===== src/rtl/snake_mover.sv =====
// snake_mover: grid snake engine. Advances the snake one cell per game step,
// keeps the body in a segment shift register, and flags food, wall and self
// collisions. A combinational probe port lets the renderer ask whether a cell
// is occupied by the body.
module snake_mover #(
  parameter int unsigned GRID_W   = 8,
  parameter int unsigned GRID_H   = 8,
  parameter int unsigned MAX_LEN  = 16,
  parameter int unsigned STEP_DIV = 4
) (
  input  logic                         clk,
  input  logic                         rst_n,
  input  logic [1:0]                   direction,
  input  logic [$clog2(GRID_W)-1:0]    food_x,
  input  logic [$clog2(GRID_H)-1:0]    food_y,
  input  logic [$clog2(GRID_W)-1:0]    query_x,
  input  logic [$clog2(GRID_H)-1:0]    query_y,
  output logic                         query_hit,
  output logic [$clog2(GRID_W)-1:0]    head_x,
  output logic [$clog2(GRID_H)-1:0]    head_y,
  output logic [$clog2(MAX_LEN+1)-1:0] length,
  output logic                         ate,
  output logic                         game_over
);

  localparam int unsigned XW = $clog2(GRID_W);
  localparam int unsigned YW = $clog2(GRID_H);
  localparam int unsigned LW = $clog2(MAX_LEN + 1);
  localparam int unsigned CW = $clog2(STEP_DIV);

  // Direction codes
  localparam logic [1:0] DirUp    = 2'b00;
  localparam logic [1:0] DirDown  = 2'b01;
  localparam logic [1:0] DirLeft  = 2'b10;
  localparam logic [1:0] DirRight = 2'b11;

  // FSM states
  localparam logic [0:0] StRun  = 1'b0;
  localparam logic [0:0] StOver = 1'b1;

  // Input synchronizer
  logic [1:0] sync1_q, sync2_q;
  logic [1:0] dir_s;

  // Game state
  logic [0:0]    state_q, state_d;
  logic [CW-1:0] cnt_q, cnt_d;
  logic [1:0]    dir_q, dir_d;
  logic [LW-1:0] len_q, len_d;
  logic          ate_q, ate_d;

  // Segment storage, index 0 is the head
  logic [XW-1:0] seg_x_q [MAX_LEN];
  logic [YW-1:0] seg_y_q [MAX_LEN];
  logic [XW-1:0] seg_x_d [MAX_LEN];
  logic [YW-1:0] seg_y_d [MAX_LEN];

  // Step datapath
  logic          tick;
  logic [1:0]    next_dir;
  logic [XW-1:0] cand_x;
  logic [YW-1:0] cand_y;
  logic          wall_hit;
  logic          eat;
  logic [LW-1:0] chk_len;
  logic          self_hit;
  logic          shift_en;

  // Two-flop synchronizer for the asynchronous direction code
  always_ff @(posedge clk) begin
    if (!rst_n) begin
      sync1_q <= 2'b11;
      sync2_q <= 2'b11;
    end else begin
      sync1_q <= direction;
      sync2_q <= sync1_q;
    end
  end

  assign dir_s = sync2_q;

  // Game step strobe: last count of the divider while running
  assign tick = (state_q == StRun) && (cnt_q == CW'(STEP_DIV - 1));

  // Pick the new heading; a direct reversal would fold the snake onto itself
  always_comb begin
    next_dir = dir_s;
    if (dir_s == {dir_q[1], ~dir_q[0]}) begin
      next_dir = dir_q;
    end
  end

  // Candidate head and wall detection; no wrap-around, so edge moves are fatal
  always_comb begin
    cand_x   = seg_x_q[0];
    cand_y   = seg_y_q[0];
    wall_hit = 1'b0;
    unique case (next_dir)
      DirUp: begin
        wall_hit = (seg_y_q[0] == '0);
        cand_y   = seg_y_q[0] - YW'(1);
      end
      DirDown: begin
        wall_hit = (seg_y_q[0] == YW'(GRID_H - 1));
        cand_y   = seg_y_q[0] + YW'(1);
      end
      DirLeft: begin
        wall_hit = (seg_x_q[0] == '0);
        cand_x   = seg_x_q[0] - XW'(1);
      end
      DirRight: begin
        wall_hit = (seg_x_q[0] == XW'(GRID_W - 1));
        cand_x   = seg_x_q[0] + XW'(1);
      end
      default: begin
        wall_hit = 1'b0;
      end
    endcase
  end

  // Food detection at the candidate cell
  assign eat = (cand_x == food_x) && (cand_y == food_y);

  // Self collision; the tail cell is free unless the snake grows this step
  always_comb begin
    chk_len  = eat ? len_q : (len_q - LW'(1));
    self_hit = 1'b0;
    for (int i = 0; i < int'(MAX_LEN); i++) begin
      if ((LW'(i) < chk_len) && (seg_x_q[i] == cand_x) && (seg_y_q[i] == cand_y)) begin
        self_hit = 1'b1;
      end
    end
  end

  // Control next-state: divider, FSM, heading, length and eat pulse
  always_comb begin
    state_d  = state_q;
    cnt_d    = cnt_q;
    dir_d    = dir_q;
    len_d    = len_q;
    ate_d    = 1'b0;
    shift_en = 1'b0;
    if (state_q == StRun) begin
      cnt_d = tick ? '0 : (cnt_q + CW'(1));
      if (tick) begin
        if (wall_hit || self_hit) begin
          // Freeze the body exactly as it was before the fatal move
          state_d = StOver;
        end else begin
          shift_en = 1'b1;
          dir_d    = next_dir;
          ate_d    = eat;
          if (eat && (len_q != LW'(MAX_LEN))) begin
            len_d = len_q + LW'(1);
          end
        end
      end
    end
  end

  // Segment shift: every segment follows the one ahead, head takes the candidate
  always_comb begin
    for (int i = 0; i < int'(MAX_LEN); i++) begin
      seg_x_d[i] = seg_x_q[i];
      seg_y_d[i] = seg_y_q[i];
    end
    if (shift_en) begin
      seg_x_d[0] = cand_x;
      seg_y_d[0] = cand_y;
      for (int i = 1; i < int'(MAX_LEN); i++) begin
        seg_x_d[i] = seg_x_q[i-1];
        seg_y_d[i] = seg_y_q[i-1];
      end
    end
  end

  // Control state registers
  always_ff @(posedge clk) begin
    if (!rst_n) begin
      state_q <= StRun;
      cnt_q   <= '0;
      dir_q   <= DirRight;
      len_q   <= LW'(3);
      ate_q   <= 1'b0;
    end else begin
      state_q <= state_d;
      cnt_q   <= cnt_d;
      dir_q   <= dir_d;
      len_q   <= len_d;
      ate_q   <= ate_d;
    end
  end

  // Segment registers; reset lays a 3-long snake left of centre, heading right
  always_ff @(posedge clk) begin
    if (!rst_n) begin
      for (int i = 0; i < int'(MAX_LEN); i++) begin
        seg_x_q[i] <= (i < 3) ? XW'(int'(GRID_W / 2) - i) : '0;
        seg_y_q[i] <= (i < 3) ? YW'(GRID_H / 2) : '0;
      end
    end else begin
      for (int i = 0; i < int'(MAX_LEN); i++) begin
        seg_x_q[i] <= seg_x_d[i];
        seg_y_q[i] <= seg_y_d[i];
      end
    end
  end

  // Renderer probe: only live segments (index < length) can match
  always_comb begin
    query_hit = 1'b0;
    for (int i = 0; i < int'(MAX_LEN); i++) begin
      if ((LW'(i) < len_q) && (seg_x_q[i] == query_x) && (seg_y_q[i] == query_y)) begin
        query_hit = 1'b1;
      end
    end
  end

  assign head_x    = seg_x_q[0];
  assign head_y    = seg_y_q[0];
  assign length    = len_q;
  assign ate       = ate_q;
  assign game_over = (state_q == StOver);

endmodule


===== config.mk =====
export PLATFORM = asap7
export DESIGN_NAME = snake_mover
export DESIGN_NICKNAME = d
export VERILOG_FILES = /design/src/rtl/snake_mover.sv
export SDC_FILE = /design/constraint.sdc
export NUM_CORES = 1
export LEC_CHECK = 0
export BUFFER_PORTS_ARGS = -buffer_cell BUFx2_ASAP7_75t_R
export CAP_MARGIN = 20
export CORE_MARGIN = 1
export CORE_UTILIZATION = 62
export CORNER = WC
export CTS_CLUSTER_DIAMETER = 10
export DETAILED_ROUTE_END_ITERATION = 6
export PLACE_DENSITY = 0.92
export SYNTH_ARGS = -nofsm -noshare
export SYNTH_HDL_FRONTEND = slang
export SYNTH_SLANG_ARGS = --single-unit
export TNS_END_PERCENT = 20

===== constraint.sdc =====
# times in ps, capacitances in fF
create_clock -name clk -period 1680 [get_ports clk]
set_input_delay 252 -clock clk [delete_from_list [all_inputs] [get_ports clk]]
set_output_delay 252 -clock clk [all_outputs]
set_load 10 [all_outputs]

==> results.md, run 1 <==
- Status: finished clean
- Crit path kind: register to register
- Cell Chain, Critical Path: INVx1, AND3x1, AO21x1, XNOR2x2, XOR2x2, OR3x1, AOI21x1, AO221x1, AND4x1, AND4x2, AND2x2, BUFx2, OA211x2
- GR Util All Layers: a little under an eighth
- Vias: 8,768
- CTS tree: built
- DR WL/cell: between 2 and 3 um
- Top-area cell type share of the netlist area: around 25%
- Clock skew: approximately 10 ps
- Clock Tree Root: BUFx4
- Final worst path period need: roughly 1300 ps
- Hold Path Class: register to register
- Hold Vio Cnt, Final: 0
- Power density over the cells: roughly 1200 mW/mm^2
- Worst-Skew Late Latency: 104 ps
- Post-synth top flop: DFFHQNx1
- Number of diodes: 0
- Total Wirelength: around 2.7 mm
- Hpwl dp: ~1.8 mm
- Slew Viols, Final: 0
- Nets: roughly 940
- Final instance area: approximately 120 um^2
- Max Fclk: ~760 MHz
- TritonRoute pass-1 iters: 4
- CTS Sinks: around 110
- Die footprint: 272 um^2
- Setup TNS: 0 ps
- # rows: 53
- First-pass GRT wire length: 4.02 mm
- Crit path required time: approximately 1800 ps
- Final setup fails: 0
- Routed wl M3: ~1.4 mm
- Switching power: ~0.040 mW
- Die Wd: around 17 um
- M4 Wirelength: around 330 um
- Logic pwr share: 25.5%
- Buffers added on ports: 29
- Cts repair resizes: 0
- Critical Path AT: roughly 1400 ps
- Clock Pin Slew Worst Setup and Hold Paths: ~54 ps
- Clock power share: about a quarter
- Leak: 1620 nW
- Routability cong.: approximately 0.64
- Biggest cell delay along the critical path: between 150 and 200 ps
- RSZ-0062 raised after global routing: false
- Mapped Cells: 1,042
- Cell variety after synth: 39
- Worst VDD drop: 0.437 mV
- CP Capture Type: register
- ANT nets after route: 0
- Setup Fix Bufs, Post-CTS: 0
- Top post-synthesis cells by area: DFFHQNx1 25%, XNOR2x2 24%, OA211x2 7.9%, OR3x1 6.8%, BUFx3 4.9%
- Final worst slack: approximately 370 ps
- I/O pin cnt: 30
- Initial Util: about 63%
- Fin crit share: between 70% and 80%
- Worst-margin pin slew: slightly below 300 ps
- Drt first-iter violations: 260
- Num CTS Buffers: 9
- Residual DRC: 0
- Worst slew margin: approximately 8%
- Critical-path top delay cell: DFFHQNx1
- Hold Slack: 57.1 ps
- Sw Share: 27.8%
- Mapped cell area: 130 um^2
- Critical path peak fanout: 40
- Core ar.: 207 um^2
- Post-Place Cell Area: between 100 and 150 um^2
- Clock Path Buffers: 2
- Yosys reg bits: roughly 110
- Async set-reset flop share out of synthesis: 0%
- Share of layout cells above drive strength 1: about 43%
- Hold Buf Count CTS: 0
- Largest area contributor in the netlist: DFFHQNx1
- Post-Syn Nets: between 1,000 and 1,500
- Place WS: around 420 ps
- Share of power burned in registers: about half
- Yosys Warn Count: 1
- Vias in the first global route: between 7,000 and 8,000
- Die Ht: 16.5 um
- Area Overhead vs Synth: -4.24%
- Pin count of the biggest net entering global routing: 94
- Global route total overflow: 0
- M2 wire length: 903 um
- Crit-path leading delay family: simple AND/OR/NAND/NOR gates
- Seq/Total Area, Yosys: between 20 and 25%
- Overall Power: around 0.14 mW
- Max-cap violation count: 0
- H-Tree Depth: 3
- DR vias/cell: between 8 and 9
- Avg Inst Size Synth: about 0.13 um^2
- CP Buf/Inv Count: 2
- Pint: slightly above 0.1 mW
- Startpoint Class: register
-- state kept, by name (all words and copies together) (netlist names) --
signal	cells
ate	1
cnt_q	2
dir_q	2
dir_s	2
game_over	1
length	5
seg_x_q	48
seg_y_q	48
sync1_q	2
-- cells in the mapped netlist (2+ instances only) --
cell type,number
OR3x1,101
AND4x1,11
OR5x1,8
OA31x2,3
OA211x2,88
AO211x2,4
NOR3x1,2
AO31x2,2
BUFx4f,7
XOR2x2,7
NOR2x1,10
BUFx3,73
OR4x1,49
OR2x2,7
NAND2x1,16
OAI21x1,11
BUFx2,83
XNOR2x2,197
AOI22x1,3
AND2x2,25
AND3x1,16
AND5x1,7
AOI211x1,7
AOI21x1,10
AO21x1,43
NAND3x1,2
DFFHQNx1,111
INVx1,116
OA21x2,13
-- worst reg2reg max path, delay by kind of cell (launching register included) --
kind	cells	stage delay, ps
AND/OR/NAND/NOR	5	443
buffers and inverters	2	258
AO/OA/AOI/OAI	4	226
flip-flops	1	186
XOR/XNOR	2	171
-- logic make-up (layout without fill, tap and decap cells) --
kind of cell	count (synthesis)	count (layout)	share of synthesized area (%)
flip-flops	111	111	24.8
AND/OR/NAND/NOR	256	256	18.6
buffers and inverters	280	166	14.2
XOR/XNOR	205	205	25.2
AO/OA/AOI/OAI	190	190	17.2
-- layout by cell type (no fill, tap or decap), types with 13 or more instances in the layout --
master,instances
OR3x1,101
XNOR2x2,197
OR4x1,49
OA211x2,88
INVx1,116
AO21x1,43
DFFHQNx1,111
OA21x2,13
AND2x2,25
BUFx2,32
NAND2x1,16
AND3x1,16
-- per-layer routing --
metal	part of all wire (%)	global-route usage, %
M2	34	27.4
M3	51	25.3
M5	1.8	2.02
M4	13	2.39
M6	0	0
M7	0	0
-- through the flow --
step / instances / utilization [%]
global placement: 1018 / 59.2
CTS: 1034 / 60.3
finish: 1034 / 60.3
global route: 1034 / 60.3
detailed placement: 1018 / 59.2
floorplan: 1042 / -
-- path summary, 6_finish.rpt --
kind | start | to | slack (ps) | cells past startpoint
setup / recovery | dir_s[1]$_SDFF_PN1_ | seg_x_q[1][21]$_SDFFE_PN0P_ | 372 | 13
hold / removal | sync1_q[0]$_SDFF_PN1_ | dir_s[0]$_SDFF_PN1_ | 57 | 1
setup reg to reg | dir_s[1]$_SDFF_PN1_ | seg_x_q[1][21]$_SDFFE_PN0P_ | 372 | 13
hold reg to reg | sync1_q[0]$_SDFF_PN1_ | dir_s[0]$_SDFF_PN1_ | 57 | 1
-- layout make-up --
cell class | count | area (um^2)
clock buffer | 12 | 1.63
clock inverter | 4 | 0.569
fill | 977 | 82.2
inverter | 116 | 5.07
multi-input combinational | 651 | 79.5
sequential | 111 | 32.4
tap | 106 | 3.09
timing repair buffer | 34 | 2.58
-- power groups by stage --
stage	Clock [mW]	Sequential [mW]	Combinational, mW
6_report	0.0379	0.0694	0.0368
5_1_grt	0.0395	0.0697	0.0379
4_1_cts	0.0376	0.0694	0.0364
3_5_place_dp	0	0.0721	0.0363
3_3_place_gp	0	0.0720	0.0358
2_1_floorplan	0	0.0712	0.0377
Note: power is estimated with default switching activity, not from simulation.
==> run 2, diff against run 1 <==
clock period = 1320 ps   (was 1680 ps; I/O delays follow)
==> run 2 against run 1 <==
  * Worst setup slack worse by 170 ps
  * Register-to-register slack worse by 170 ps
  * Clock power is 7.1% higher
  * Clock skew is 1.1 ps lower
  * Fmax is 17% higher
  * Core utilization is 0.063 points lower
  * Via count hardly changed
  * Sequential power is 27% higher
  * Sequential cell count stayed put
  * First-iteration DRC count is 20% lower
  * Sequential share of layout area hardly changed
  * Largest cell class unchanged
  * Largest power group unchanged
==> results.md, run 2 (synthesized netlist as in run 1, its figures left out) <==
- Drt first-iter violations: slightly above 200
- Worst-margin pin slew: 229 ps
- Worst slew margin: 28.4%
- Cts repair resizes: 0
- Clock Tree Root: BUFx4
- Die Wd: approximately 17 um
- Vias: 8,773
- Power density over the cells: between 1000 and 1500 mW/mm^2
- Num CTS Buffers: 9
- Clock Pin Slew Worst Setup and Hold Paths: around 52 ps
- Crit path required time: between 1000 and 1500 ps
- H-Tree Depth: 3
- Buffers added on ports: 29
- Status: finished clean
- CTS tree: built
- Pin count of the biggest net entering global routing: a little under 60
- Hold Vio Cnt, Final: 0
- Final worst slack: 203 ps
- Uppermost layer routed: M5
- Critical Path AT: ~1200 ps
- Global route total overflow: 0
- Max-cap violation count: 0
- Crit path kind: register to register
- Clock Path Buffers: 2
- Setup TNS: 0 ps
- Hold Slack: about 58 ps
- Die Ht: 16.5 um
- Hold Path Sink: dir_s[0]$_SDFF_PN1_
- Total Wirelength: approximately 2.7 mm
- DR vias/cell: about 8.5
- Place WS: around 230 ps
- Routed wl M3: 1.36 mm
- Hold Buf Count CTS: 0
- Worst VDD drop: 0.623 mV
- Hpwl dp: 1.86 mm
- Worst r2r dst: seg_y_q[0][46]$_SDFFE_PN0P_
- M2 wire length: between 800 and 900 um
- Min-delay src: sync1_q[0]$_SDFF_PN1_
- ANT nets after route: 0
- Critical path peak fanout: 29
- Nets: around 940
- Leak: 1620 nW
- Final setup fails: 0
- RSZ-0062 raised after global routing: false
- DR WL/cell: roughly 2.6 um
- Initial Util: between 60% and 70%
- Vias in the first global route: about 7,700
- Share of layout cells above drive strength 1: 43.2%
- First-pass GRT wire length: 4.01 mm
- Residual DRC: 0
- TritonRoute pass-1 iters: 4
- Layout Utilization: approximately three fifths
- Clock skew: 9.13 ps
- Most frequent cells in the layout: 197 x XNOR2x2, 116 x INVx1, 111 x DFFHQNx1
- Hold Path Class: register to register
- Fin crit share: a little over four fifths
- Worst-Skew Late Latency: ~100 ps
- Setup Fix Bufs, Post-CTS: 0
- I/O pin cnt: 30
- CP Capture Type: register
- Routability cong.: 0.600
- Startpoint Class: register
- CTS Sinks: around 110
- Slew Viols, Final: 0
- Max Fclk: between 800 and 900 MHz
- Core ar.: roughly 210 um^2
- Final worst path period need: between 1000 and 1500 ps
- R2r worst-path depth: 13
- GR Util All Layers: between 10% and 20%
- WHS Path Cells: 1
- Most common cell after layout, fill and taps aside: XNOR2x2
- Area Overhead vs Synth: -4.34%
- M4 Wirelength: 325 um
- # rows: 53
- Die footprint: roughly 270 um^2
- FF-to-FF Start: seg_x_q[0][0]$_SDFFE_PN0P_
- Number of diodes: 0
- Reg2Reg Setup Slack: 203 ps
## run 2: cell count changes in the layout (fill, tap and decap cells not counted), sizes merged
cell  change
INV       +1
BUF       +3
## run 2: critical path, cell delays in order, from the launching register on
cell and delay (ps):
DFFHQNx1 152, OR3x1 70, AOI211x1 23, AO21x1 31, XNOR2x2 102, XOR2x2 68, OR3x1 83, AOI21x1 57
AO221x1 56, AND4x1 45, AND4x2 115, AND2x2 119, BUFx2 100, OA211x2 60
## run 2: power by group
| group | internal, mW | switching (mW) |
|---|---|---|
| Clock | 0.0133 | 0.0273 |
| Combinational | 0.0266 | 0.0188 |
| Sequential | 0.0835 | 0.00431 |
## run 2: routing by layer
metal | GRT usage [%] | vias up
M2 | 26.8 | 4728
M3 | 24.9 | 751
M5 | 2.74 | 0
M7 | 0 | -
M4 | 2.52 | 77
M6 | 0 | 0
M1 | - | 3217
## run 2: area by class of cell
class / instances / area (um^2)
Clock buffer: 11 / 1.11
Clock inverter: 5 / 0.700
Fill cell: 959 / 82.4
Inverter: 116 / 5.07
Multi-Input combinational cell: 651 / 79.5
Sequential cell: 111 / 32.4
Tap cell: 106 / 3.09
Timing Repair Buffer: 38 / 2.84
## run 2: metrics by stage
step,std cells,instance area [um^2],total power [mW]
2_1_floorplan,1042,130,0.138
6_report,1038,125,0.176
3_5_place_dp,1022,123,0.138
4_1_cts,1038,125,0.175
5_1_grt,1038,125,0.179
3_3_place_gp,1022,123,0.137
## run 2: worst max path at each step
stage	startpoint	end	slack, ps	depth (start not counted)
floorplan	food_x[0]	seg_y_q[0][12]$_SDFFE_PN0P_	439	16
global placement	seg_x_q[0][0]$_SDFFE_PN0P_	seg_y_q[0][1]$_SDFFE_PN0P_	245	13
detailed placement	seg_x_q[0][0]$_SDFFE_PN0P_	seg_x_q[1][18]$_SDFFE_PN0P_	231	13
CTS	seg_x_q[0][0]$_SDFFE_PN0P_	seg_x_q[1][18]$_SDFFE_PN0P_	223	13
global route	seg_x_q[0][0]$_SDFFE_PN0P_	seg_x_q[1][19]$_SDFFE_PN0P_	183	13
finish	seg_x_q[0][0]$_SDFFE_PN0P_	seg_y_q[0][46]$_SDFFE_PN0P_	203	13
==> run 3, diff against run 2 <==
CORE_UTILIZATION = 57   (was 62)
PLACE_DENSITY = 0.89   (was 0.92)
clock period = 930 ps   (was 1320 ps; I/O delays follow)
==> run 3 against run 2 <==
  * Sequential cell count unchanged
  * Global-route usage down 1.0 points
  * Largest cell class unchanged
  * Clock-buffer cell count down 1
  * Die area up 7.7%
  * Critical path depth up 1
  * Total power up 47%
  * Clock power up 63%
==> results.md, run 3 (synthesized netlist as in run 1, its figures left out) <==
- Status: finished clean
- Pint: about 0.18 mW
- Global route total overflow: 0
- Area Overhead vs Synth: -2.36%
- M4 Wirelength: 331 um
- Vias: about 9,000
- CTS tree: built
- Critical path peak fanout: 78
- Hold Vio Cnt, Final: 0
- Buffers added on ports: 29
- Clock Path Buffers: 2
- Power density over the cells: between 2000 and 2500 mW/mm^2
- Vias in the first global route: around 7,900
- Clock Pin Slew Worst Setup and Hold Paths: about 50 ps
- First-pass GRT wire length: approximately 4.1 mm
- M2 wire length: just over 900 um
- Clock skew: between 10 and 15 ps
- I/O pin cnt: 30
- Critical Path AT: around 1000 ps
- Layout Utilization: 56.9%
- CP Capture Type: register
- Slew Viols, Final: 0
- Max Fclk: about 1100 MHz
- Startpoint Class: register
- Cell count after placement: 1,032
- Setup TNS: 0 ps
- DR WL/cell: roughly 2.5 um
- Hold Path Class: input port to register
- Initial Util: between 50% and 60%
- Hold Buf Count CTS: 0
- Num CTS Buffers: 9
- Fin cells: approximately 1,100
- Final setup fails: 0
- Worst-Skew Late Latency: 104 ps
- Clock Tree Root: BUFx4
- Nets: a little under 1,000
- Die Ht: 17.1 um
- Cell Chain, Critical Path: INVx1, AOI211x1, AO21x1, XNOR2x2, BUFx2, XNOR2x2, OR4x1, OR3x1, AO21x1, AND4x1, AND4x2, AND2x2, BUFx8, OA211x2
- Most common cell after layout, fill and taps aside: XNOR2x2
- Residual DRC: 0
- WHS Path Cells: 2
- Clock power share: between 20% and 30%
- R2r worst-path depth: 14
- GR Util All Layers: a little over a tenth
- Routed wl M3: approximately 1.4 mm
- Die footprint: just under 300 um^2
- Final worst path period need: ~920 ps
- Most frequent cells in the layout: 197 x XNOR2x2, 116 x INVx1, 111 x DFFHQNx1
- Drt first-iter violations: ~250
- DR vias/cell: 8.25
- Hpwl dp: 1.86 mm
- Max-cap violation count: 0
- Total Wirelength: 2.68 mm
- # rows: 55
- Share of power burned in registers: about half
- Worst-margin pin slew: 222 ps
- Critical-path top delay cell: DFFHQNx1
- RSZ-0062 raised after global routing: false
- Fill cell count: 1,000
- ANT nets after route: 0
- Crit path required time: ~1000 ps
- Fin crit share: between 90% and 100%
- Worst slew margin: 30.6%
- Number of diodes: 0
- Pin count of the biggest net entering global routing: 94
- Crit path kind: register to register
- Sw Share: between 20% and 30%
- Overall Power: approximately 0.26 mW
- Logic pwr share: a little over a quarter
- Share of layout cells above drive strength 1: around 45%
- Die Wd: between 15 and 20 um
- Switching power: about 0.074 mW
- H-Tree Depth: 3
- TritonRoute pass-1 iters: 4
- Routability cong.: roughly 0.60
- Biggest cell delay along the critical path: about 110 ps
- Worst VDD drop: approximately 0.87 mV
- CTS Sinks: ~110
- Core ar.: between 200 and 250 um^2
- Leak: roughly 1700 nW
run 3: area by class of cell:
type	count	area (um^2)	share of cell area, %
flip-flops and latches	111	32.4	25.4
clock inverters	6	0.758	0.596
repair buffers	62	5.00	3.93
clock buffers	10	1.36	1.07
multi-input cells	651	79.5	62.5
inverters	116	5.07	3.99
well taps	110	3.21	2.52
run 3: per-stage QoR:
step,area (um^2),hold WS (ps),worst slack (ps)
after floorplan,130,67.4,78.2
after global placement,124,67.9,42.1
after detailed placement,124,68.6,37.2
after CTS,126,61.2,26.1
after global routing,127,56.7,1.47
final,127,65.3,8.16
run 3: critical path: cells and delay by family (launching register included):
kind | cells | cell delay (ps)
AND/OR/NAND/NOR | 5 | 220
flip-flops | 1 | 109
buffers and inverters | 3 | 194
XOR/XNOR | 2 | 137
AO/OA/AOI/OAI | 4 | 211
run 3: power groups by stage:
stage	clock network, mW	registers [mW]	logic [mW]
after detailed placement	0	0.129	0.0659
after global routing	0.0694	0.125	0.0697
after global placement	0	0.129	0.0650
after CTS	0.0659	0.125	0.0661
after floorplan	0	0.128	0.0668
final	0.0660	0.125	0.0676
run 3: final timing paths:
kind	to	slack (ps)	from
setup / recovery	seg_x_q[0][5]$_SDFFE_PN0P_	8	dir_q[1]$_SDFFE_PN1P_
hold / removal	sync1_q[1]$_SDFF_PN1_	65	direction[1]
setup reg to reg	seg_x_q[0][5]$_SDFFE_PN0P_	8	dir_q[1]$_SDFFE_PN1P_
hold reg to reg	dir_s[1]$_SDFF_PN1_	69	sync1_q[1]$_SDFF_PN1_
run 3: metal layers:
layer	GRT usage [%]	share of wire, %	up-vias
M6	0	0.075	0
M7	0	0	-
M4	2.56	12	58
M1	-	-	3265
M2	24.3	34	4767
M5	2.21	2.0	2
M3	22.9	52	704
run 3: what timing repair did:
| item | CTS | global route |
|---|---|---|
| endpoints found under the setup margin | 0 | 57 |
| hold endpoints to repair | 0 | 0 |
| setup buffers | 0 | 18 |
| resized for setup | 0 | 1 |
